<file path="src/rtl/freq_dec_pkg.sv">
// rtl/freq_dec_pkg.sv - shared types and constants for the period decoder
package freq_dec_pkg;

  // Measurement FSM states
  typedef enum logic [1:0] {
    ST_IDLE    = 2'd0,
    ST_ARMED   = 2'd1,
    ST_MEASURE = 2'd2
  } state_e;

  // Number of periods folded into the running average
  localparam int AVG_DEPTH = 4;

  // All-ones value of a cnt_w-bit counter, i.e. the saturation point
  function automatic logic [63:0] sat_value(input int unsigned cnt_w);
    return (64'd1 << cnt_w) - 64'd1;
  endfunction

endpackage

</file>
<file path="src/rtl/pulse_sync_edge.sv">
// rtl/pulse_sync_edge.sv - async pulse synchroniser with registered rising-edge strobe
module pulse_sync_edge #(
  parameter int SYNC_STAGES = 2
) (
  input  logic clk,
  input  logic rst,
  input  logic async_i,
  output logic level_o,
  output logic rise_o
);

  logic [SYNC_STAGES-1:0] sync_q;
  logic                   prev_q;
  logic                   rise_q;

  // Shift the async input through the synchroniser, keep the previous level, register the rise
  always_ff @(posedge clk or posedge rst) begin
    if (rst) begin
      sync_q <= '0;
      prev_q <= 1'b0;
      rise_q <= 1'b0;
    end else begin
      sync_q <= {sync_q[SYNC_STAGES-2:0], async_i};
      prev_q <= sync_q[SYNC_STAGES-1];
      rise_q <= sync_q[SYNC_STAGES-1] & ~prev_q;
    end
  end

  assign level_o = sync_q[SYNC_STAGES-1];
  assign rise_o  = rise_q;

endmodule

</file>
<file path="src/rtl/freq_period_decoder.sv">
// rtl/freq_period_decoder.sv - pulse period measurement with valid/ready output; FREQ_DEC_AVG_EN adds 4-deep averaging
module freq_period_decoder
  import freq_dec_pkg::*;
#(
  parameter int CNT_W       = 16,
  parameter int SYNC_STAGES = 2,
  parameter int MIN_PERIOD  = 2
) (
  input  logic             clk,
  input  logic             rst,
  input  logic             enable,
  input  logic             pulse_in,
  output logic [CNT_W-1:0] period_out,
  output logic             period_valid,
  input  logic             period_ready,
  output logic             timeout,
  output logic             overrun,
  output logic             glitch
);

  localparam logic [CNT_W-1:0] CNT_MAX = CNT_W'(sat_value(CNT_W));
  localparam logic [CNT_W-1:0] MIN_CNT = CNT_W'(MIN_PERIOD);
  localparam logic [CNT_W-1:0] CNT_ONE = CNT_W'(1);

  state_e           state_q, state_d;
  logic [CNT_W-1:0] cnt_q, cnt_d;
  logic [CNT_W-1:0] period_q, period_d;
  logic             valid_q, valid_d;
  logic             timeout_q, timeout_d;
  logic             overrun_q, overrun_d;
  logic             glitch_q, glitch_d;

  logic             pulse_rise;
  logic             unused_pulse_lvl;
  logic             capture;
  logic             emit;
  logic [CNT_W-1:0] emit_val;

  pulse_sync_edge #(
    .SYNC_STAGES(SYNC_STAGES)
  ) u_sync (
    .clk    (clk),
    .rst    (rst),
    .async_i(pulse_in),
    .level_o(unused_pulse_lvl),
    .rise_o (pulse_rise)
  );

  // State, counter and output registers
  always_ff @(posedge clk or posedge rst) begin
    if (rst) begin
      state_q   <= ST_IDLE;
      cnt_q     <= '0;
      period_q  <= '0;
      valid_q   <= 1'b0;
      timeout_q <= 1'b0;
      overrun_q <= 1'b0;
      glitch_q  <= 1'b0;
    end else begin
      state_q   <= state_d;
      cnt_q     <= cnt_d;
      period_q  <= period_d;
      valid_q   <= valid_d;
      timeout_q <= timeout_d;
      overrun_q <= overrun_d;
      glitch_q  <= glitch_d;
    end
  end

  // Measurement FSM: arm on enable, count between rises, saturate into timeout
  always_comb begin
    state_d   = state_q;
    cnt_d     = cnt_q;
    capture   = 1'b0;
    timeout_d = 1'b0;
    glitch_d  = 1'b0;
    case (state_q)
      ST_IDLE: begin
        cnt_d = '0;
        if (enable) state_d = ST_ARMED;
      end
      ST_ARMED: begin
        if (pulse_rise) begin
          cnt_d   = CNT_ONE;
          state_d = ST_MEASURE;
        end
      end
      ST_MEASURE: begin
        // An accepted rise beats saturation, so a full-scale period is still reported
        if (pulse_rise && (cnt_q >= MIN_CNT)) begin
          capture = 1'b1;
          cnt_d   = CNT_ONE;
        end else begin
          glitch_d = pulse_rise;
          if (cnt_q == CNT_MAX) begin
            timeout_d = 1'b1;
            cnt_d     = '0;
            state_d   = ST_ARMED;
          end else begin
            cnt_d = cnt_q + CNT_ONE;
          end
        end
      end
      default: begin
        state_d = ST_IDLE;
        cnt_d   = '0;
      end
    endcase
    if (!enable) begin
      state_d   = ST_IDLE;
      cnt_d     = '0;
      capture   = 1'b0;
      timeout_d = 1'b0;
      glitch_d  = 1'b0;
    end
  end

`ifdef FREQ_DEC_AVG_EN
  localparam int SUM_W = CNT_W + 2;

  logic [CNT_W-1:0] hist_q [AVG_DEPTH];
  logic [CNT_W-1:0] hist_d [AVG_DEPTH];
  logic [SUM_W-1:0] sum_q, sum_d, sum_next;
  logic [1:0]       fill_q, fill_d;
  logic             hist_clr;

  // History registers for the running average
  always_ff @(posedge clk or posedge rst) begin
    if (rst) begin
      for (int i = 0; i < AVG_DEPTH; i++) hist_q[i] <= '0;
      sum_q  <= '0;
      fill_q <= '0;
    end else begin
      hist_q <= hist_d;
      sum_q  <= sum_d;
      fill_q <= fill_d;
    end
  end

  // Slide the window on each capture; emit the mean only once the window is full
  always_comb begin
    hist_d   = hist_q;
    sum_d    = sum_q;
    fill_d   = fill_q;
    emit     = 1'b0;
    emit_val = '0;
    hist_clr = ((state_q == ST_IDLE) && enable) || timeout_d || glitch_d;
    sum_next = sum_q + SUM_W'(cnt_q) - SUM_W'(hist_q[AVG_DEPTH-1]);
    if (hist_clr) begin
      for (int i = 0; i < AVG_DEPTH; i++) hist_d[i] = '0;
      sum_d  = '0;
      fill_d = '0;
    end else if (capture) begin
      hist_d[0] = cnt_q;
      for (int i = 1; i < AVG_DEPTH; i++) hist_d[i] = hist_q[i-1];
      sum_d = sum_next;
      if (fill_q == 2'(AVG_DEPTH - 1)) begin
        emit     = 1'b1;
        emit_val = sum_next[SUM_W-1:2];
      end else begin
        fill_d = fill_q + 2'd1;
      end
    end
  end
`else
  // Every accepted capture goes straight to the output
  always_comb begin
    emit     = capture;
    emit_val = cnt_q;
  end
`endif

  // Output handshake: hold until accepted, overwrite and flag overrun when not drained
  always_comb begin
    period_d  = period_q;
    valid_d   = valid_q;
    overrun_d = overrun_q;
    if (valid_q && period_ready) valid_d = 1'b0;
    if (emit) begin
      period_d = emit_val;
      valid_d  = 1'b1;
      if (valid_q && !period_ready) overrun_d = 1'b1;
    end
    if (!enable) overrun_d = 1'b0;
  end

  assign period_out   = period_q;
  assign period_valid = valid_q;
  assign timeout      = timeout_q;
  assign overrun      = overrun_q;
  assign glitch       = glitch_q;

endmodule
</file>
<file path="config.mk">
export PLATFORM = asap7
export DESIGN_NAME = freq_period_decoder
export DESIGN_NICKNAME = d
export VERILOG_FILES = /design/src/rtl/freq_dec_pkg.sv /design/src/rtl/pulse_sync_edge.sv /design/src/rtl/freq_period_decoder.sv
export SDC_FILE = /design/constraint.sdc
export NUM_CORES = 1
export LEC_CHECK = 0
export BUFFER_PORTS_ARGS = -buffer_cell BUFx2_ASAP7_75t_R
export CAP_MARGIN = 20
export CORE_UTILIZATION = 35
export CORNER = BC
export DETAILED_ROUTE_END_ITERATION = 8
export GPL_TIMING_DRIVEN = 0
export HOLD_SLACK_MARGIN = 12.0
export PLACE_DENSITY_LB_ADDON = 0.05
export SYNTH_ARGS = -nofsm -noshare
export SYNTH_HDL_FRONTEND = slang
export SYNTH_SLANG_ARGS = --single-unit
</file>
<file path="constraint.sdc">
# times in ps, capacitances in fF
create_clock -name clk -period 460 [get_ports clk]
set_clock_uncertainty 5 [all_clocks]
set_input_delay 0 -clock clk [delete_from_list [all_inputs] [get_ports clk]]
set_output_delay 0 -clock clk [all_outputs]
set_load 1 [all_outputs]
</file>
<file path="asap7_excerpts/config.mk">
# Some lines of asap7/config.mk
# A value set with ?= is a default, which the design's own settings replace.
export DONT_USE_CELLS          = *x1p*_ASAP7* *xp*_ASAP7*
export DONT_USE_CELLS          += SDF* ICG*
export IO_PLACER_H             ?= M4
export IO_PLACER_V             ?= M5
export PLACE_DENSITY ?= 0.60
export MIN_ROUTING_LAYER       ?= M2
export MIN_CLK_ROUTING_LAYER   ?= M4
export MAX_ROUTING_LAYER       ?= M7
</file>
<file path="asap7_excerpts/tech.lef">
# Some lines of asap7/lef/asap7_tech_1x_201209.lef
LAYER M2
  TYPE ROUTING ;
  DIRECTION HORIZONTAL ;
  WIDTH 0.018 ;
  PITCH 0.045 0.036 ;
END M2
LAYER M3
  TYPE ROUTING ;
  DIRECTION VERTICAL ;
  PITCH 0.036 ;
  WIDTH 0.018 ;
END M3
LAYER M4
  TYPE ROUTING ;
  DIRECTION HORIZONTAL ;
  PITCH 0.048 ;
  WIDTH 0.024 ;
END M4
LAYER M5
  TYPE ROUTING ;
  DIRECTION VERTICAL ;
  PITCH 0.048 ;
  WIDTH 0.024 ;
END M5
LAYER M6
  TYPE ROUTING ;
  DIRECTION HORIZONTAL ;
  PITCH 0.064 ;
  WIDTH 0.032 ;
END M6
LAYER M7
  TYPE ROUTING ;
  DIRECTION VERTICAL ;
  PITCH 0.064 ;
  WIDTH 0.032 ;
  TYPE ROUTING ;
  DIRECTION VERTICAL ;
END M7
# Some lines of asap7/lef/asap7sc7p5t_28_R_1x_220121a.lef
SITE asap7sc7p5t
  CLASS CORE ;
  SIZE 0.054 BY 0.270 ;
END asap7sc7p5t
</file>
<file path="asap7_excerpts/setRC.tcl">
# Some lines of asap7/setRC.tcl
# Resistance in kohm and capacitance in fF, per um of wire. Final timing uses extracted values instead.
set_layer_rc -layer M2 -resistance 4.62311E-02 -capacitance 1.84542E-01
set_layer_rc -layer M3 -resistance 3.63251E-02 -capacitance 1.53955E-01
set_layer_rc -layer M4 -resistance 2.03083E-02 -capacitance 1.89434E-01
set_layer_rc -layer M5 -resistance 1.93005E-02 -capacitance 1.71593E-01
set_layer_rc -layer M6 -resistance 1.18619E-02 -capacitance 1.76146E-01
set_layer_rc -layer M7 -resistance 1.25311E-02 -capacitance 1.47030E-01
set_wire_rc -signal -resistance 3.23151E-02 -capacitance 1.73323E-01
set_wire_rc -clock -resistance 5.13971E-02 -capacitance 1.44549E-01
</file>
<file path="asap7_excerpts/cells.lib">
/* An excerpt, not the whole library; the values are those that the flow read. Cells: for some kinds
   of gate, the type with the most total area after synthesis of the first run. It also covers part
   of the worst setup path after synthesis of the first run. Delay tables are given for some arcs of
   that path. Of an arc's conditions, only those that set its delay on the path are kept. All files
   have the units and conditions of the first. Other cells, attributes and tables are omitted. */
/* asap7/lib/NLDM/asap7sc7p5t_AO_RVT_FF_nldm_211120.lib.gz */
library (asap7sc7p5t_AO_RVT_FF_nldm_211120) {
  delay_model : table_lookup;
  capacitive_load_unit (1,ff);
  leakage_power_unit : "1pW";
  time_unit : "1ps";
  voltage_unit : "1V";
  input_threshold_pct_fall : 50;
  input_threshold_pct_rise : 50;
  nom_temperature : 0;
  nom_voltage : 0.77;
  output_threshold_pct_fall : 50;
  output_threshold_pct_rise : 50;
  slew_lower_threshold_pct_fall : 10;
  slew_lower_threshold_pct_rise : 10;
  slew_upper_threshold_pct_fall : 90;
  slew_upper_threshold_pct_rise : 90;
  operating_conditions (PVT_0P77V_0C) {
    process : 1;
    temperature : 0;
    voltage : 0.77;
  }
  cell (AOI21x1_ASAP7_75t_R) {
    area : 0.11664;
    leakage_power () {
      value : 80.7926;
    }
    pin (Y) {
      direction : output;
      function : "(!A1 * !B) + (!A2 * !B)";
      max_capacitance : 23.04;
    }
    pin (A1) {
      direction : input;
      capacitance : 1.23979;
    }
    pin (A2) {
      direction : input;
      capacitance : 1.08977;
    }
    pin (B) {
      direction : input;
      capacitance : 1.24162;
    }
  }
}
/* asap7/lib/NLDM/asap7sc7p5t_INVBUF_RVT_FF_nldm_220122.lib.gz */
library (asap7sc7p5t_INVBUF_RVT_FF_nldm_211120) {
  lu_table_template (delay_template_7x7_x1) {
    variable_1 : input_net_transition;
    variable_2 : total_output_net_capacitance;
  }
  cell (BUFx6f_ASAP7_75t_R) {
    area : 0.1458;
    pin (Y) {
      direction : output;
      function : "A";
      max_capacitance : 184.32;
      timing () {
        related_pin : "A";
        timing_sense : positive_unate;
        timing_type : combinational;
        cell_fall (delay_template_7x7_x1) {
          index_1 ("5, 10, 20, 40, 80, 160, 320");
          index_2 ("2.88, 5.76, 11.52, 23.04, 46.08, 92.16, 184.32");
          values ( \
            "11.6621, 13.293, 16.0337, 20.8956, 30.1405, 48.369, 84.7359", \
            "13.3651, 14.9841, 17.745, 22.5971, 31.841, 50.0699, 86.4332", \
            "16.4406, 18.0847, 20.795, 25.6444, 34.9128, 53.1437, 89.5148", \
            "20.8547, 22.59, 25.426, 30.38, 39.6808, 57.9089, 94.2168", \
            "27.0463, 28.9333, 31.9833, 37.1106, 46.4456, 64.7215, 101.006", \
            "35.7222, 37.8226, 41.1084, 46.4533, 55.8543, 74.0139, 110.301", \
            "48.2373, 50.5824, 54.2681, 60.1279, 69.7688, 87.9994, 124.265" \
          );
        }
      }
    }
    pin (A) {
      direction : input;
      capacitance : 1.33316;
    }
  }
  cell (INVx1_ASAP7_75t_R) {
    area : 0.04374;
    leakage_power () {
      value : 32.6162;
    }
    pin (Y) {
      direction : output;
      function : "!A";
      max_capacitance : 46.08;
    }
    pin (A) {
      direction : input;
      capacitance : 0.683716;
    }
  }
}
/* asap7/lib/NLDM/asap7sc7p5t_OA_RVT_FF_nldm_211120.lib.gz */
library (asap7sc7p5t_OA_RVT_FF_nldm_211120) {
  lu_table_template (delay_template_7x7_x1) {
    variable_1 : input_net_transition;
    variable_2 : total_output_net_capacitance;
  }
  cell (OA211x2_ASAP7_75t_R) {
    area : 0.11664;
    pin (Y) {
      direction : output;
      function : "(A1 * B * C) + (A2 * B * C)";
      max_capacitance : 92.16;
      timing () {
        related_pin : "B";
        timing_sense : positive_unate;
        timing_type : combinational;
        when : "(A1 * A2 * C)";
        cell_fall (delay_template_7x7_x1) {
          index_1 ("5, 10, 20, 40, 80, 160, 320");
          index_2 ("1.44, 2.88, 5.76, 11.52, 23.04, 46.08, 92.16");
          values ( \
            "25.5709, 28.4498, 33.0229, 40.6906, 54.6497, 81.6411, 135.344", \
            "27.1545, 30.0301, 34.6137, 42.2793, 56.2518, 83.2508, 136.919", \
            "30.2822, 33.1619, 37.7473, 45.4664, 59.4371, 86.4662, 140.152", \
            "37.2423, 40.0897, 44.6696, 52.339, 66.1468, 93.1346, 146.809", \
            "48.6831, 51.7503, 56.5542, 64.3494, 78.3568, 105.297, 158.872", \
            "65.2794, 68.6959, 73.9071, 82.1731, 96.3258, 123.216, 176.919", \
            "90.0987, 93.9446, 99.7867, 108.586, 123.282, 150.49, 204.032" \
          );
        }
      }
    }
    pin (A1) {
      direction : input;
      capacitance : 0.541166;
    }
    pin (A2) {
      direction : input;
      capacitance : 0.570419;
    }
    pin (B) {
      direction : input;
      capacitance : 0.437017;
    }
    pin (C) {
      direction : input;
      capacitance : 0.447261;
    }
  }
  cell (OA21x2_ASAP7_75t_R) {
    area : 0.10206;
    leakage_power () {
      value : 118.393;
    }
    pin (Y) {
      direction : output;
      function : "(A1 * B) + (A2 * B)";
      max_capacitance : 92.16;
    }
    pin (A1) {
      direction : input;
      capacitance : 0.618357;
    }
    pin (A2) {
      direction : input;
      capacitance : 0.64849;
    }
    pin (B) {
      direction : input;
      capacitance : 0.636321;
    }
  }
}
/* asap7/lib/NLDM/asap7sc7p5t_SIMPLE_RVT_FF_nldm_211120.lib.gz */
library (asap7sc7p5t_SIMPLE_RVT_FF_nldm_250407) {
  lu_table_template (delay_template_7x7) {
    variable_1 : input_net_transition;
    variable_2 : total_output_net_capacitance;
  }
  cell (OR4x1_ASAP7_75t_R) {
    area : 0.10206;
    pin (Y) {
      direction : output;
      function : "(A) + (B) + (C) + (D)";
      max_capacitance : 46.08;
      timing () {
        related_pin : "B";
        timing_sense : positive_unate;
        timing_type : combinational;
        cell_fall (delay_template_7x7) {
          index_1 ("5, 10, 20, 40, 80, 160, 320");
          index_2 ("0.72, 1.44, 2.88, 5.76, 11.52, 23.04, 46.08");
          values ( \
            "23.7375, 26.6206, 31.3224, 39.2383, 53.3601, 80.29, 133.599", \
            "24.6858, 27.5613, 32.2623, 40.1823, 54.3012, 81.2437, 134.549", \
            "26.8262, 29.6945, 34.3977, 42.3257, 56.4516, 83.3903, 136.705", \
            "30.6761, 33.656, 38.4304, 46.4657, 60.6175, 87.5741, 140.866", \
            "36.7553, 39.7957, 44.6894, 52.8877, 67.3359, 94.4555, 147.783", \
            "47.0093, 50.2154, 55.2873, 63.6032, 78.1147, 105.36, 159.013", \
            "63.9752, 67.4709, 72.9623, 81.5975, 96.3486, 123.581, 177.147" \
          );
        }
      }
    }
    pin (A) {
      direction : input;
      capacitance : 0.65693;
    }
    pin (B) {
      direction : input;
      capacitance : 0.613645;
    }
    pin (C) {
      direction : input;
      capacitance : 0.612334;
    }
    pin (D) {
      direction : input;
      capacitance : 0.630443;
    }
  }
}
/* asap7/lib/NLDM/asap7sc7p5t_SEQ_RVT_FF_nldm_220123.lib */
library (asap7sc7p5t_SEQ_RVT_FF_nldm_220123) {
  cell (DFFASRHQNx1_ASAP7_75t_R) {
    area : 0.37908;
    leakage_power () {
      value : 190.671;
    }
    pin (QN) {
      direction : output;
      function : "IQN";
      max_capacitance : 46.08;
    }
    pin (CLK) {
      direction : input;
      capacitance : 0.503152;
    }
    pin (D) {
      direction : input;
      capacitance : 0.623429;
    }
    pin (RESETN) {
      direction : input;
      capacitance : 0.802909;
    }
    pin (SETN) {
      direction : input;
      capacitance : 1.16446;
    }
    ff (IQN,IQNN) {
      clear : "!SETN";
      clocked_on : "CLK";
      next_state : "!D";
      preset : "!RESETN";
    }
  }
}
</file>
======== After elaboration in Yosys (flattened, before gate mapping) ========
Index checks and enable logic that the tools add are counted.
storage, ports and cells
  register bits after elaboration ......... 42
  latch bits .............................. 0
  bits in writable memories ............... 0
  bits in read-only memories .............. 0
  input port bits ......................... 5
  output and inout port bits .............. 20
  word-level logic and storage cells ...... 55
  memories ................................ 0
cells by class
  add/sub/neg operators ................... 1
  multiply operators ...................... 0
  div/mod/pow operators ................... 0
  magnitude comparators ................... 1
  equal/unequal tests ..................... 8
  shift operators ......................... 0
  mux-type cells .......................... 25
  bitwise operators ....................... 2
  reductions and logical operators ........ 8
operator list
  operator                 count
  $mux W16                 4
  $pmux W16 S2             1
  $add A16 B1 Y16 const B  1
  $eq A16 B16 Y1 const B   1
  $ge A16 B2 Y1 const B    1
  $mux W1                  15
  $mux W2                  4
  $ne A3 B3 Y1 const B     2
  $pmux W2 S3              1
  $ne A2 B1 Y1 const B     2
  $logic_and A1 B1 Y1      3
  $ne A3 B2 Y1 const B     1
  $reduce_and A3 Y1        1
  $eq A2 B1 Y1 const B     1
  $eq A2 B2 Y1 const B     1
  $logic_not A2 Y1         1
  $reduce_and A2 Y1        1
  $reduce_bool A2 Y1       1
  $and A1 B1 Y1            1
  $logic_not A1 Y1         1
  $not A1 Y1               1

======== Longest topological paths before layout ========
Gate-level depths: netlist of the first run.
  word-level depth ........................ 7
  depth in mapped cells ................... 6
  depth with buffers taken out ............ 4

======== Modules after synthesis ========
A second synthesis of the first run with hierarchy kept.
unflattened totals
  cells, all modules ...................... 194
  area total of the unflattened synthesis .. 29.262 µm²
by module, submodules not included
  module               times used  cells an instance  area each (µm²)  sequential area each (µm²)
  freq_period_decoder  1           184                27.338           14.405
  pulse_sync_edge      1           10                 1.925            1.516

======== Least setup slack after synthesis of the first run ========
No wires, ideal clock.
  path type ............................... register to register
  start point ............................. register cnt_q[1]
  end point ............................... register cnt_q[13]
  library setup time ...................... 5.9 ps
  data arrival time ....................... 196.0 ps
  data required time ...................... 449.1 ps
  path slack .............................. 253.0 ps
  cell stages (with the launch flop) ...... 6
  path buffers ............................ 1
  period minus slack after synthesis ...... 207.0 ps
  path through ............................ DFFASRHQNx1 > OR4x1 > OR4x2 > OA222x2 > BUFx6f > OA211x2
on the way
  longest elaborated chain between the ends .. 5
  elaborated cells between the ends (all ways) .. 8
  those cells by class .................... 1 x add/sub; 1 x order compare; 1 x eq/ne; 4 x mux; 1 x reduce/logical
RTL lines
  item                                             line                                                  text
  start: declaration                               freq_period_decoder.sv:26                             logic [CNT_W-1:0] cnt_q, cnt_d;
  start signal: assignment                         freq_period_decoder.sv:61                             cnt_q <= cnt_d;
  $add A16 B1 Y16 (tied with other cells)          freq_period_decoder.sv:100                            cnt_d = cnt_q + CNT_ONE;
  $mux W16 or $logic_and A1 B1 Y1 (tied branches)  freq_period_decoder.sv:95, freq_period_decoder.sv:90
  $mux W16 *                                       freq_period_decoder.sv:90                             if (pulse_rise && (cnt_q >= MIN_CNT)) begin
  $pmux W16 S2 *                                   freq_period_decoder.sv:77                             case (state_q)
  $mux W16 *                                       freq_period_decoder.sv:109                            if (!enable) begin
Every way passes the cells marked *; elsewhere a longest branch is shown, timed or not.
A chain may end at the register's enable or synchronous reset.

======== Worst setup path after layout of the first run ========
  start point ............................. register state_q[0]
  end point ............................... register period_q[7] (netlist: period_out[7])
on the way
  longest elaborated chain between the ends .. 3
RTL lines
  item                      line                        text
  start: declaration        freq_period_decoder.sv:25   state_e state_q, state_d;
  start signal: assignment  freq_period_decoder.sv:60   state_q <= state_d;
  $eq A2 B2 Y1              freq_period_decoder.sv:77
  $mux W1                   freq_period_decoder.sv:77
  $mux W1                   freq_period_decoder.sv:109
  end signal: assignment    freq_period_decoder.sv:62   period_q <= period_d;
  end: declaration          freq_period_decoder.sv:27   logic [CNT_W-1:0] period_q, period_d;
Every way passes these cells.

======== The excerpt's cells in the synthesized netlist of the first run ========
instances and area
  library cell                   count  total area (µm²)
  DFFASRHQNx1                    42     15.921
  OA21x2                         20     2.041
  INVx1                          40     1.750
  AOI21x1                        12     1.400
  OA211x2                        6      0.700
  OR4x1                          6      0.612
  BUFx6f                         3      0.437
  types not in the excerpt (25)  82     9.010
  all cells                      211    31.872

======== Slew, load and delay along the worst setup path after synthesis of the first run ========
No wires, ideal clock.
start of the path
  path type ............................... register to register
  clock arrival at the launching flip-flop .. 0.0 ps
arcs
  library cell  timing arc  edges         input transition (ps)  load (fF)  arc delay (ps)
  DFFASRHQNx1   CLK to QN   rise to fall  0.0                    4.94       52.1
  OR4x1         B to Y      fall to fall  36.6                   2.91       37.8
  OR4x2         B to Y      fall to fall  21.3                   4.06       38.7
  OA222x2       B1 to Y     fall to fall  19.2                   2.19       27.2
  BUFx6f        A to Y      fall to fall  11.9                   5.43       15.4
  OA211x2       B to Y      fall to fall  8.1                    0.62       24.9
end of the path
  data arrival time ....................... 196.0 ps
  data required time ...................... 449.1 ps
  path slack .............................. 253.0 ps

==> reports/qor_table.md, run 1 <==
| Result | This run |
|:---|:---|
| Run status | completed |
| Crit path arrival time | 253 ps |
| PnR Total Power | 227 uW |
| Count of clock tree sinks | 42 |
| Maximum clock frequency | 4.33 GHz |
| Clock network fraction of total power | 0.386 |
| Number of port buffers | 24 |
| Reported leakage power | 20.6 nW |
| Worst-margin pin slew | 56.0 ps |
| Top cells by area, synth | DFFASRHQNx1_ASAP7_75t_R, OA21x2_ASAP7_75t_R, INVx1_ASAP7_75t_R |
| Total power divided by cell area | 5640 nW/um^2 |
| Final number of hold-violating endpoints | 0 |
| DR pass1 iterations | 3 |
| Area of the core region | 89.8 um^2 |
| Clock latency at the later pin of the worst-skew pair | 40 ps |
| Worst IR drop on VDD | 1510 uV |
| Max-cap viol count | 0 |
| Via count of the first global-routing pass | 2128 |
| Worst min-delay path class | input pin to flip-flop |
| DRC violation count after routing | 0 |
| Largest fanout on the critical path | 10 |
| Layout filler cell count | 488 |
| First-pass GRT wire length | 1.03 mm |
| Mapped Area | 31.9 um^2 |
| Switching Share | 0.306 |
| Required time of the critical path | 482 ps |
| NumNets Final | 311 |
| Share of synthesized registers carrying an async set or reset | 1.00 |
| CTS Buf Count | 5 |
| Power dissipated by switching net loads | 69.6 uW |
| Startpoint kind of the worst setup timing path | flip-flop |
| Fin crit period | 231 ps |
| Clock-pin slew reported for the worst setup and hold paths after clock tree synthesis | 28 ps |
| Remaining max-slew budget at the tightest pin | 0.825 |
| Routability Congestion | 0.534 |
| Area leader, netlist | DFFASRHQNx1_ASAP7_75t_R |
| Ys flop type | DFFASRHQNx1_ASAP7_75t_R |
| Period Utilization, post-route | 0.502 |
| Unrepaired setup endpoints after global routing | false |
| Total setup violations reported at the end of the flow | 0 |
| Ratio of cells with drive above 1 in the final layout | 0.378 |
| Part of the power in registers | 0.445 |
| Portion of synthesized cell area occupied by the leading cell type | 0.500 |
| Die outline area | 133 um^2 |
| Internal power | 158 uW |
| Number of cells produced by synthesis | 211 |
| Total number of vias | 2229 |
| Count of antenna diodes in the layout | 0 |
| Standard-cell rows | 35 |
| Comb power frac | 0.169 |
| Maximum number of pins on one net before global-route repair | 20 |
| Dominant cell by count in the synthesized netlist | DFFASRHQNx1_ASAP7_75t_R |
| Congestion Overflow GR | 0 |
| Horizontal die dimension | 11.5 um |
| Placed wire-length estimate after detailed placement | 459 um |
| Initial DRC Count | 35 |
| Routed length per instance | 1.66 um |
| Synth-to-Final Area Change | 26.4% |
| Root buffer cell | BUFx2_ASAP7_75t_R |
| Syn. warnings | 1 |
| FF+latch count, synth | 42 |
| Height of the die | 11.5 um |
| Count of pins on the block boundary | 25 |
| Clock tree from TritonCTS | done |
| Critical Path End Type | flip-flop |
| Total Neg Setup Slack | 0 ps |
| Vias per inst | 5.91 |
| Post-DRT Antenna Nets | 0 |
| Initial cell density of the core | 0.355 |
| Type of the setup path with the least slack | flip-flop to flip-flop |
| Total wirelength of the detailed-routed design | 627 um |
| Count of cell types in the netlist | 32 |
| Proportion of synthesized chip area in sequential cells | 0.500 |
| Setup Buffers After CTS | 0 |
| Most used standard cells in the synthesized netlist | DFFASRHQNx1_ASAP7_75t_R, INVx1_ASAP7_75t_R, OA21x2_ASAP7_75t_R |
| Maximum buffer depth of the clock tree | 2 |
| Synthesized area divided by synthesized cell count | 0.151 um^2 |
| GRT Overall Usage | 0.0600 |
| Clock H-tree levels | 2 |
| Number of slew-limit violations in the final report | 0 |
-- cells in the final DEF (no fill, tap or decap), types with 2 or more instances in the layout --
master / count
OAI21x1_ASAP7_75t_R: 8
BUFx8_ASAP7_75t_R: 3
OR2x2_ASAP7_75t_R: 2
NAND2x1_ASAP7_75t_R: 2
OA31x2_ASAP7_75t_R: 4
AND4x1_ASAP7_75t_R: 4
OR3x1_ASAP7_75t_R: 12
AOI21x1_ASAP7_75t_R: 12
BUFx2_ASAP7_75t_R: 58
AO21x1_ASAP7_75t_R: 4
INVx1_ASAP7_75t_R: 40
OA21x2_ASAP7_75t_R: 20
DFFASRHQNx1_ASAP7_75t_R: 42
OA211x2_ASAP7_75t_R: 6
AND5x1_ASAP7_75t_R: 3
NOR2x1_ASAP7_75t_R: 4
AO221x1_ASAP7_75t_R: 2
BUFx6f_ASAP7_75t_R: 4
TIEHIx1_ASAP7_75t_R: 42
AND2x2_ASAP7_75t_R: 8
OR4x1_ASAP7_75t_R: 6
AND3x1_ASAP7_75t_R: 7
AO31x2_ASAP7_75t_R: 3
-- logic make-up after synthesis --
group,count (synthesis),share of synthesized area
xor gates and xnor gates,2,0.0101
AOI/OAI and AO/OA,63,0.249
DFF,42,0.500
buffers and inverters,53,0.0933
other,1,0.00137
and+or+nand+nor,50,0.146
-- per-layer routing --
layer	track usage	share of wire	wire length, um	vias up
M1	-	-	-	866
M2	0.134	0.42	262	1259
M3	0.124	0.50	312	83
M4	0.0179	0.054	34	21
M5	0.0164	0.027	17	0
M6	0	0	0	0
M7	0	0	0	-
-- path summary, 6_finish.rpt --
kind	startpoint	to	slack [ps]	cells past startpoint
min reg2reg	u_sync.sync_q[0]	u_sync.sync_q[1]	27	1
min in group asynchronous	rst	period_out[8]	21	7
max	state_q[0]	period_out[7]	229	6
max reg2reg	state_q[0]	period_out[7]	229	6
min	period_ready	overrun	17	7
max in group asynchronous	rst	cnt_q[9]	404	7
-- through the flow --
step                utilization  setup slack, ps  area [um^2]  hold slack, ps  cells
CTS                       0.449              229         40.3            14.8    377
finish                    0.449              229         40.3            16.6    377
global route              0.449              220         40.3            15.5    377
global placement          0.417              237         37.5           -3.89    346
detailed placement        0.422              233         37.9           -3.85    348
floorplan                     -              253         33.7           -15.0    252
-- power groups by stage --
stage,Clock [mW],Combinational (mW),Sequential [mW]
after CTS,0.0892,0.0386,0.101
after floorplan,0,0.0274,0.104
after detailed placement,0,0.0351,0.104
after global placement,0,0.0336,0.105
final,0.0878,0.0384,0.101
after global routing,0.0919,0.0409,0.102
-- flip-flops by register name, summed over array words and instances (netlist names) --
name / flops
u_sync.sync_q: 2
glitch: 1
state_q: 2
overrun: 1
period_out: 16
u_sync.prev_q: 1
cnt_q: 16
u_sync.rise_o: 1
period_valid: 1
timeout: 1
-- worst max-delay path: stages, from the launching register on --
cell	delay (ps)
DFFASRHQNx1_ASAP7_75t_R	57
INVx1_ASAP7_75t_R	32
OR4x1_ASAP7_75t_R	18
BUFx2_ASAP7_75t_R	24
NOR2x1_ASAP7_75t_R	32
BUFx3_ASAP7_75t_R	32
AOI21x1_ASAP7_75t_R	12
-- area by class of cell --
| type | count | area, um^2 | share of cell area |
|---|---|---|---|
| Buffer | 13 | 1.22 | 0.0304 |
| Tap cell | 70 | 2.04 | 0.0507 |
| Inverter | 40 | 1.75 | 0.0434 |
| Multi-Input combinational cell | 115 | 12.9 | 0.321 |
| Sequential cell | 42 | 15.9 | 0.395 |
| Timing Repair Buffer | 47 | 3.69 | 0.0916 |
| Tie cell | 42 | 1.84 | 0.0456 |
| Clock buffer | 8 | 0.889 | 0.0221 |
-- repair_timing --
item,in CTS,in global routing
setup endpoints to repair,0,0
endpoints found under the hold margin,54,0
resized for setup,0,0
hold buffers,21,0
(Power assumes the default switching activity.)
==> run 2: changes to the inputs <==
Clock period 460 ps to 210 ps, I/O delays scaled along.
==> run 2 against run 1 <==
  * Routed wire length up 2.1%
  * Sequential cell count is the same
  * First-iteration DRC count down 11%
  * Final cell count increased by 4.0%
  * Die area unchanged
  * Cell area up 3.6%
  * Sequential share of layout area decreased by 1.4 points
  * Register-to-register slack got worse by 230 ps
  * Sequential power is 120% higher
  * Core utilization is 1.6 points higher
  * Clock power up 120%
  * Worst hold slack worse by 0.21 ps
  * Critical path type unchanged
  * Largest power group unchanged
  * Highest routed layer unchanged
==> reports/qor_table.md, run 2 (same netlist as run 1, synthesis figures left out) <==
| Result | This run | Change |
|:---|:---|:---|
| Run status | completed |  |
| Final number of hold-violating endpoints | 0 | unchanged |
| Initial DRC Count | 31 | -11% |
| Number of placed instances with taps included | 348 | unchanged |
| Largest fanout on the critical path | 10 | unchanged |
| Routed wl M3 | 322 um | +3.2% |
| Horizontal die dimension | 11.5 um | unchanged |
| Worst-path cell with the longest stage delay | DFFASRHQNx1_ASAP7_75t_R |  |
| Max-cap viol count | 0 | unchanged |
| Crit path cell chain | BUFx6f > AND4x1 > AND4x2 > OA222x2 > BUFx6f > AND3x1 |  |
| Total power divided by cell area | 12100 nW/um^2 | +110% |
| Count of antenna diodes in the layout | 0 | unchanged |
| Placed wire-length estimate after detailed placement | 459 um | unchanged |
| Clock H-tree levels | 2 | unchanged |
| Area of the core region | 89.8 um^2 | unchanged |
| Post-DRT Antenna Nets | 0 | unchanged |
| Worst IR drop on VDD | 3250 uV | +110% |
| DRC violation count after routing | 0 | unchanged |
| Count of clock tree sinks | 42 | unchanged |
| Reported leakage power | 23.0 nW | +12% |
| Standard-cell rows | 35 | unchanged |
| Worst min-delay path class | input pin to flip-flop |  |
| DR pass1 iterations | 3 | unchanged |
| Total Neg Setup Slack | 0 ps | unchanged |
| Maximum clock frequency | 4.84 GHz | +12% |
| Type of the setup path with the least slack | flip-flop to flip-flop |  |
| CTS Buf Count | 5 | unchanged |
| Routability Congestion | 0.534 | unchanged |
| Required time of the critical path | 232 ps | -250 ps |
| Most common cell type on the critical path | BUFx6f_ASAP7_75t_R |  |
| Root buffer cell | BUFx2_ASAP7_75t_R |  |
| Count of pins on the block boundary | 25 | unchanged |
| Clock tree from TritonCTS | done |  |
| GRT Overall Usage | 0.0611 | +0.00110 |
| Congestion Overflow GR | 0 | unchanged |
| Hold-critical path depth | 7 | unchanged |
| Total number of vias | 2305 | +3.4% |
| Family with the most delay on the worst path | simple AND/OR/NAND/NOR gates |  |
| Height of the die | 11.5 um | unchanged |
| NumNets Final | 326 | +4.8% |
| Total wirelength of the detailed-routed design | 640 um | +2.1% |
| Routed length per instance | 1.63 um | -1.8% |
| Crit path buf inv count | 2 | -1 |
| Length of routed M4 wiring | 29 um | -15% |
| Startpoint kind of the worst setup timing path | flip-flop |  |
| M2 layer wirelength in the final routing | 270 um | +3.1% |
| Crit-path max cell delay | 45 ps | -11 ps |
| R2r worst-path depth | 6 | unchanged |
| Period Utilization, post-route | 0.984 | +0.481 |
| Initial cell density of the core | 0.355 | unchanged |
| Fin crit period | 207 ps | -24.5 ps |
| Ratio of cells with drive above 1 in the final layout | 0.416 | +0.0383 |
| Path length in cells of the critical path | 6 | unchanged |
| Commonest cells after routing, fill and taps aside | BUFx2_ASAP7_75t_R, DFFASRHQNx1_ASAP7_75t_R, TIEHIx1_ASAP7_75t_R, INVx1_ASAP7_75t_R, OA21x2_ASAP7_75t_R |  |
| Via count of the first global-routing pass | 2186 | +2.7% |
| Total setup violations reported at the end of the flow | 0 | unchanged |
| Critical Path End Type | flip-flop |  |
| Synth-to-Final Area Change | 30.9% |  |
| Clock latency at the later pin of the worst-skew pair | 40 ps | about the same |
| Clock-pin slew reported for the worst setup and hold paths after clock tree synthesis | 27 ps | about the same |
| Worst-margin pin slew | 43.3 ps | -12.7 ps |
| Crit path arrival time | 228 ps | -25 ps |
| Remaining max-slew budget at the tightest pin | 0.865 | +0.0397 |
| Number of port buffers | 24 | unchanged |
| Maximum buffer depth of the clock tree | 2 | unchanged |
| Die outline area | 133 um^2 | unchanged |
| Uppermost signal routing layer after detailed routing | M5 |  |
| Number of slew-limit violations in the final report | 0 | unchanged |
| Final standard cell count with taps included and fillers excluded | 392 | +4.0% |
| Maximum number of pins on one net before global-route repair | 20 | unchanged |
| Vias per inst | 5.88 | -0.55% |
| Leading cell type in the layout, fill and taps excluded | BUFx2_ASAP7_75t_R |  |
| First-pass GRT wire length | 1.05 mm | +2.0% |
-- run 2: cell type report --
type                            instances  area (um^2)
Timing Repair Buffer                   62         5.00
Inverter                               40         1.76
Fill cell                             495         48.1
Tap cell                               70         2.04
Sequential cell                        42         15.9
Multi-Input combinational cell        115         13.0
Tie cell                               42         1.84
Clock buffer                            8        0.889
Buffer                                 13         1.27
-- run 2: worst paths after layout --
check | start | to | slack [ps]
max | cnt_q[5] | cnt_q[1] | 3
min | period_ready | overrun | 16
max reg2reg | cnt_q[5] | cnt_q[1] | 3
min reg2reg | u_sync.sync_q[0] | u_sync.sync_q[1] | 27
max in group asynchronous | rst | cnt_q[4] | 154
min in group asynchronous | rst | period_out[8] | 21
-- run 2: metrics by stage --
step                      hold slack [ps]  setup WS [ps]  power [mW]  cell area (um^2)   util
after global placement              -3.89          -13.4       0.303              37.5  0.417
final                                16.4           3.42       0.506              41.7  0.465
after floorplan                     -15.0           3.01       0.288              33.7      -
after detailed placement            -3.85          -16.6       0.306              37.9  0.422
after CTS                            14.8           2.03       0.509              41.4  0.461
after global routing                 15.5         -0.105       0.521              41.7  0.465
-- run 2: repair_timing --
| action | in CTS | in global routing |
|---|---|---|
| pin swaps | 2 | 2 |
| gates resized for setup | 3 | 2 |
| setup endpoints to repair | 30 | 15 |
| setup buffers | 12 | 3 |
| endpoints found under the hold margin | 54 | 0 |
| hold buffers | 21 | 0 |
-- run 2: power by group --
group | total, mW | switching [mW] | leakage (nW) | internal (mW)
sequential | 0.218 | 0.00480 | 4.64 | 0.213
clock | 0.192 | 0.0957 | 0.674 | 0.0964
combinational | 0.0955 | 0.0538 | 17.7 | 0.0416
total | 0.506 | 0.154 | 23.0 | 0.351
-- run 2: routing by layer --
layer / global-route usage / vias to the layer above
M1: - / 896
M3: 0.128 / 79
M4: 0.0179 / 23
M6: 0 / 0
M2: 0.135 / 1307
M5: 0.0164 / 0
M7: 0 / -
-- run 2: worst min-delay path, stage by stage --
cell                 delay (ps)
BUFx2_ASAP7_75t_R            10
BUFx2_ASAP7_75t_R            11
BUFx2_ASAP7_75t_R            11
BUFx2_ASAP7_75t_R            12
OR4x1_ASAP7_75t_R            12
AOI21x1_ASAP7_75t_R           6
BUFx2_ASAP7_75t_R            12
==> run 3: changes to the inputs <==
Settings changed: PLACE_DENSITY_LB_ADDON 0.05 to 0.3.
==> run 3 against run 2 <==
  * Critical path depth unchanged
  * Non-clock buffer count is 2 higher
  * Fmax decreased by 0.43%
  * Final cell count rose by 0.51%
  * Cell area rose by 0.38%
  * Worst setup slack lost 0.90 ps
  * Register-to-register slack barely moved
  * Critical endpoint is now cnt_q[13]
  * Highest routed layer unchanged
==> reports/qor_table.md, run 3 (same netlist as run 1, synthesis figures left out) <==
| Result | This run | Change |
|:---|:---|:---|
| Worst IR drop on VDD | 3360 uV | +3.6% |
| Clock tree from TritonCTS | done |  |
| Worst-margin pin slew | 43.4 ps | +0.0947 ps |
| Number of port buffers | 24 | unchanged |
| Routed length per instance | 1.57 um | -3.6% |
| Maximum number of pins on one net before global-route repair | 22 | +10% |
| Clock latency at the later pin of the worst-skew pair | 40 ps | about the same |
| Crit Reg-Reg Endpoint | cnt_q[13] |  |
| Initial DRC Count | 35 | +13% |
| Synth-to-Final Area Change | 31.4% |  |
| Layout filler cell count | 483 | -2.4% |
| Area of the core region | 89.8 um^2 | unchanged |
| Routed wl M3 | 314 um | -2.5% |
| Worst setup slack after placement | -12.6 ps | +3.92 ps |
| Commonest cells after routing, fill and taps aside | BUFx2_ASAP7_75t_R, DFFASRHQNx1_ASAP7_75t_R, TIEHIx1_ASAP7_75t_R, INVx1_ASAP7_75t_R, OA21x2_ASAP7_75t_R |  |
| Maximum clock frequency | 4.82 GHz | -0.43% |
| Final standard cell count with taps included and fillers excluded | 394 | +0.51% |
| Die outline area | 133 um^2 | unchanged |
| Path length in cells of the critical path | 6 | unchanged |
| Total number of vias | 2337 | +1.4% |
| Routability Congestion | 0.540 | +1.1% |
| Worst setup startpoint | cnt_q[4] |  |
| Congestion Overflow GR | 0 | unchanged |
| Root buffer cell | BUFx2_ASAP7_75t_R |  |
| Min setup slack post-route | 2.52 ps | -0.900 ps |
| Total setup violations reported at the end of the flow | 0 | unchanged |
| Run status | completed |  |
| Crit path cell chain | BUFx6f > OR4x1 > OR4x2 > OA222x2 > BUFx6f > OA211x2 |  |
| Post-route design area | 41.9 um^2 | +0.38% |
| Leading cell type in the layout, fill and taps excluded | BUFx2_ASAP7_75t_R |  |
| M2 layer wirelength in the final routing | 243 um | -10% |
| Ratio of cells with drive above 1 in the final layout | 0.420 | +0.00360 |
| DRC violation count after routing | 0 | unchanged |
| Placed wire-length estimate after detailed placement | 434 um | -5.4% |
| Via count of the first global-routing pass | 2196 | +0.46% |
| Count of clock tree sinks | 42 | unchanged |
| Most common cell type on the critical path | BUFx6f_ASAP7_75t_R |  |
| DR pass1 iterations | 2 | -1 |
| Length of routed M4 wiring | 47 um | +62% |
| Family with the most delay on the worst path | simple AND/OR/NAND/NOR gates |  |
| Count of pins on the block boundary | 25 | unchanged |
| FF-to-FF setup slack | 3 ps | about the same |
| Worst min-delay path class | input pin to flip-flop |  |
| Standard-cell rows | 35 | unchanged |
| Max-cap viol count | 0 | unchanged |
| Crit path buf inv count | 2 | unchanged |
| Post-DRT Antenna Nets | 0 | unchanged |
| R2r worst-path depth | 6 | unchanged |
| Critical Path End Type | flip-flop |  |
| Required time of the critical path | 241 ps | +10 ps |
| Crit-path max cell delay | 45 ps | about the same |
| Area post-placement | 37.9 um^2 | +0.15% |
| Number of slew-limit violations in the final report | 0 | unchanged |
| Fin crit period | 207 ps | +0.900 ps |
| Final number of hold-violating endpoints | 0 | unchanged |
| Number of placed instances with taps included | 348 | unchanged |
| Reported leakage power | 23.2 nW | +0.79% |
| Clock-pin slew reported for the worst setup and hold paths after clock tree synthesis | 27 ps | about the same |
| Total wirelength of the detailed-routed design | 620 um | -3.1% |
| Largest fanout on the critical path | 10 | unchanged |
| CTS Buf Count | 5 | unchanged |
| Maximum buffer depth of the clock tree | 2 | unchanged |
| Horizontal die dimension | 11.5 um | unchanged |
| Vias per inst | 5.93 | +0.87% |
| Crit path arrival time | 239 ps | +10 ps |
| Worst-path cell with the longest stage delay | DFFASRHQNx1_ASAP7_75t_R |  |
| Type of the setup path with the least slack | flip-flop to flip-flop |  |
| NumNets Final | 328 | +0.61% |
| First-pass GRT wire length | 1.02 mm | -3.1% |
| Initial cell density of the core | 0.355 | unchanged |
| Clock H-tree levels | 2 | unchanged |
| Startpoint kind of the worst setup timing path | flip-flop |  |
| Count of antenna diodes in the layout | 0 | unchanged |
| GRT Overall Usage | 0.0579 | -0.00319 |
| Height of the die | 11.5 um | unchanged |
| Source of the worst register-to-register timing path | cnt_q[4] |  |
| Remaining max-slew budget at the tightest pin | 0.864 | about the same |
| Period Utilization, post-route | 0.988 | +0.00429 |
| Uppermost signal routing layer after detailed routing | M5 |  |
| Last element of the critical path | cnt_q[13] |  |
| Total power divided by cell area | 12000 nW/um^2 | -1.1% |
## run 3: changes by cell type in the layout (fill, tap and decap cells not counted)
| cell | previous run | this run |
|---|---|---|
| BUFx12_ASAP7_75t_R | 0 | 1 |
| BUFx6f_ASAP7_75t_R | 5 | 4 |
| BUFx8_ASAP7_75t_R | 3 | 1 |
| BUFx10_ASAP7_75t_R | 0 | 1 |
| BUFx2_ASAP7_75t_R | 57 | 60 |
## run 3: worst min-delay path, stage by stage
cell                 delay, ps
BUFx2_ASAP7_75t_R           10
BUFx2_ASAP7_75t_R           11
BUFx2_ASAP7_75t_R           11
BUFx2_ASAP7_75t_R           12
OR4x1_ASAP7_75t_R           12
AOI21x1_ASAP7_75t_R          6
BUFx2_ASAP7_75t_R           12
## run 3: where the power goes
group          total (mW)  internal, mW  switching, mW
clock network       0.188        0.0918         0.0963
registers           0.218         0.213        0.00494
logic              0.0959        0.0424         0.0534
total               0.502         0.347          0.155
## run 3: cell type report
| cell class | count | area [um^2] | area share |
|---|---|---|---|
| Sequential cell | 42 | 15.9 | 0.380 |
| Tap cell | 70 | 2.04 | 0.0487 |
| Tie cell | 42 | 1.84 | 0.0439 |
| Clock buffer | 8 | 0.846 | 0.0202 |
| Multi-Input combinational cell | 115 | 13.0 | 0.310 |
| Inverter | 40 | 1.76 | 0.0421 |
| Buffer | 13 | 1.25 | 0.0299 |
| Timing Repair Buffer | 64 | 5.22 | 0.125 |
## run 3: how the worst min path moves through the flow
stage	from	end	slack [ps]	cells past startpoint
finish	period_ready	overrun	16	7
floorplan	pulse_in	u_sync.sync_q[0]	-15	0
CTS	period_ready	overrun	15	7
global placement	pulse_in	u_sync.sync_q[0]	-4	1
detailed placement	pulse_in	u_sync.sync_q[0]	-4	1
global route	period_ready	overrun	15	7
## run 3: metal layers
| layer | global-route usage | vias to the layer above |
|---|---|---|
| M1 | - | 900 |
| M5 | 0.0133 | 0 |
| M6 | 0 | 0 |
| M2 | 0.129 | 1307 |
| M7 | 0 | - |
| M3 | 0.123 | 111 |
| M4 | 0.0161 | 19 |
## run 3: through the flow
stage | TNS, ps | hold WS, ps | utilization | total power, mW
after floorplan | 0 | -15.0 | - | 0.288
after global placement | -138 | -3.91 | 0.417 | 0.302
after detailed placement | -174 | -3.88 | 0.422 | 0.305
after CTS | 0 | 15.4 | 0.463 | 0.502
after global routing | -0.173 | 15.0 | 0.466 | 0.518
final | 0 | 16.0 | 0.466 | 0.502
## run 3: repair_timing
item / 4_1_cts / 5_1_grt
setup buffers: 13 / 3
gates resized for setup: 3 / 1
endpoints found under the hold margin: 54 / 0
hold buffers: 22 / 0
pin swaps: 2 / 3
endpoints found under the setup margin: 28 / 9
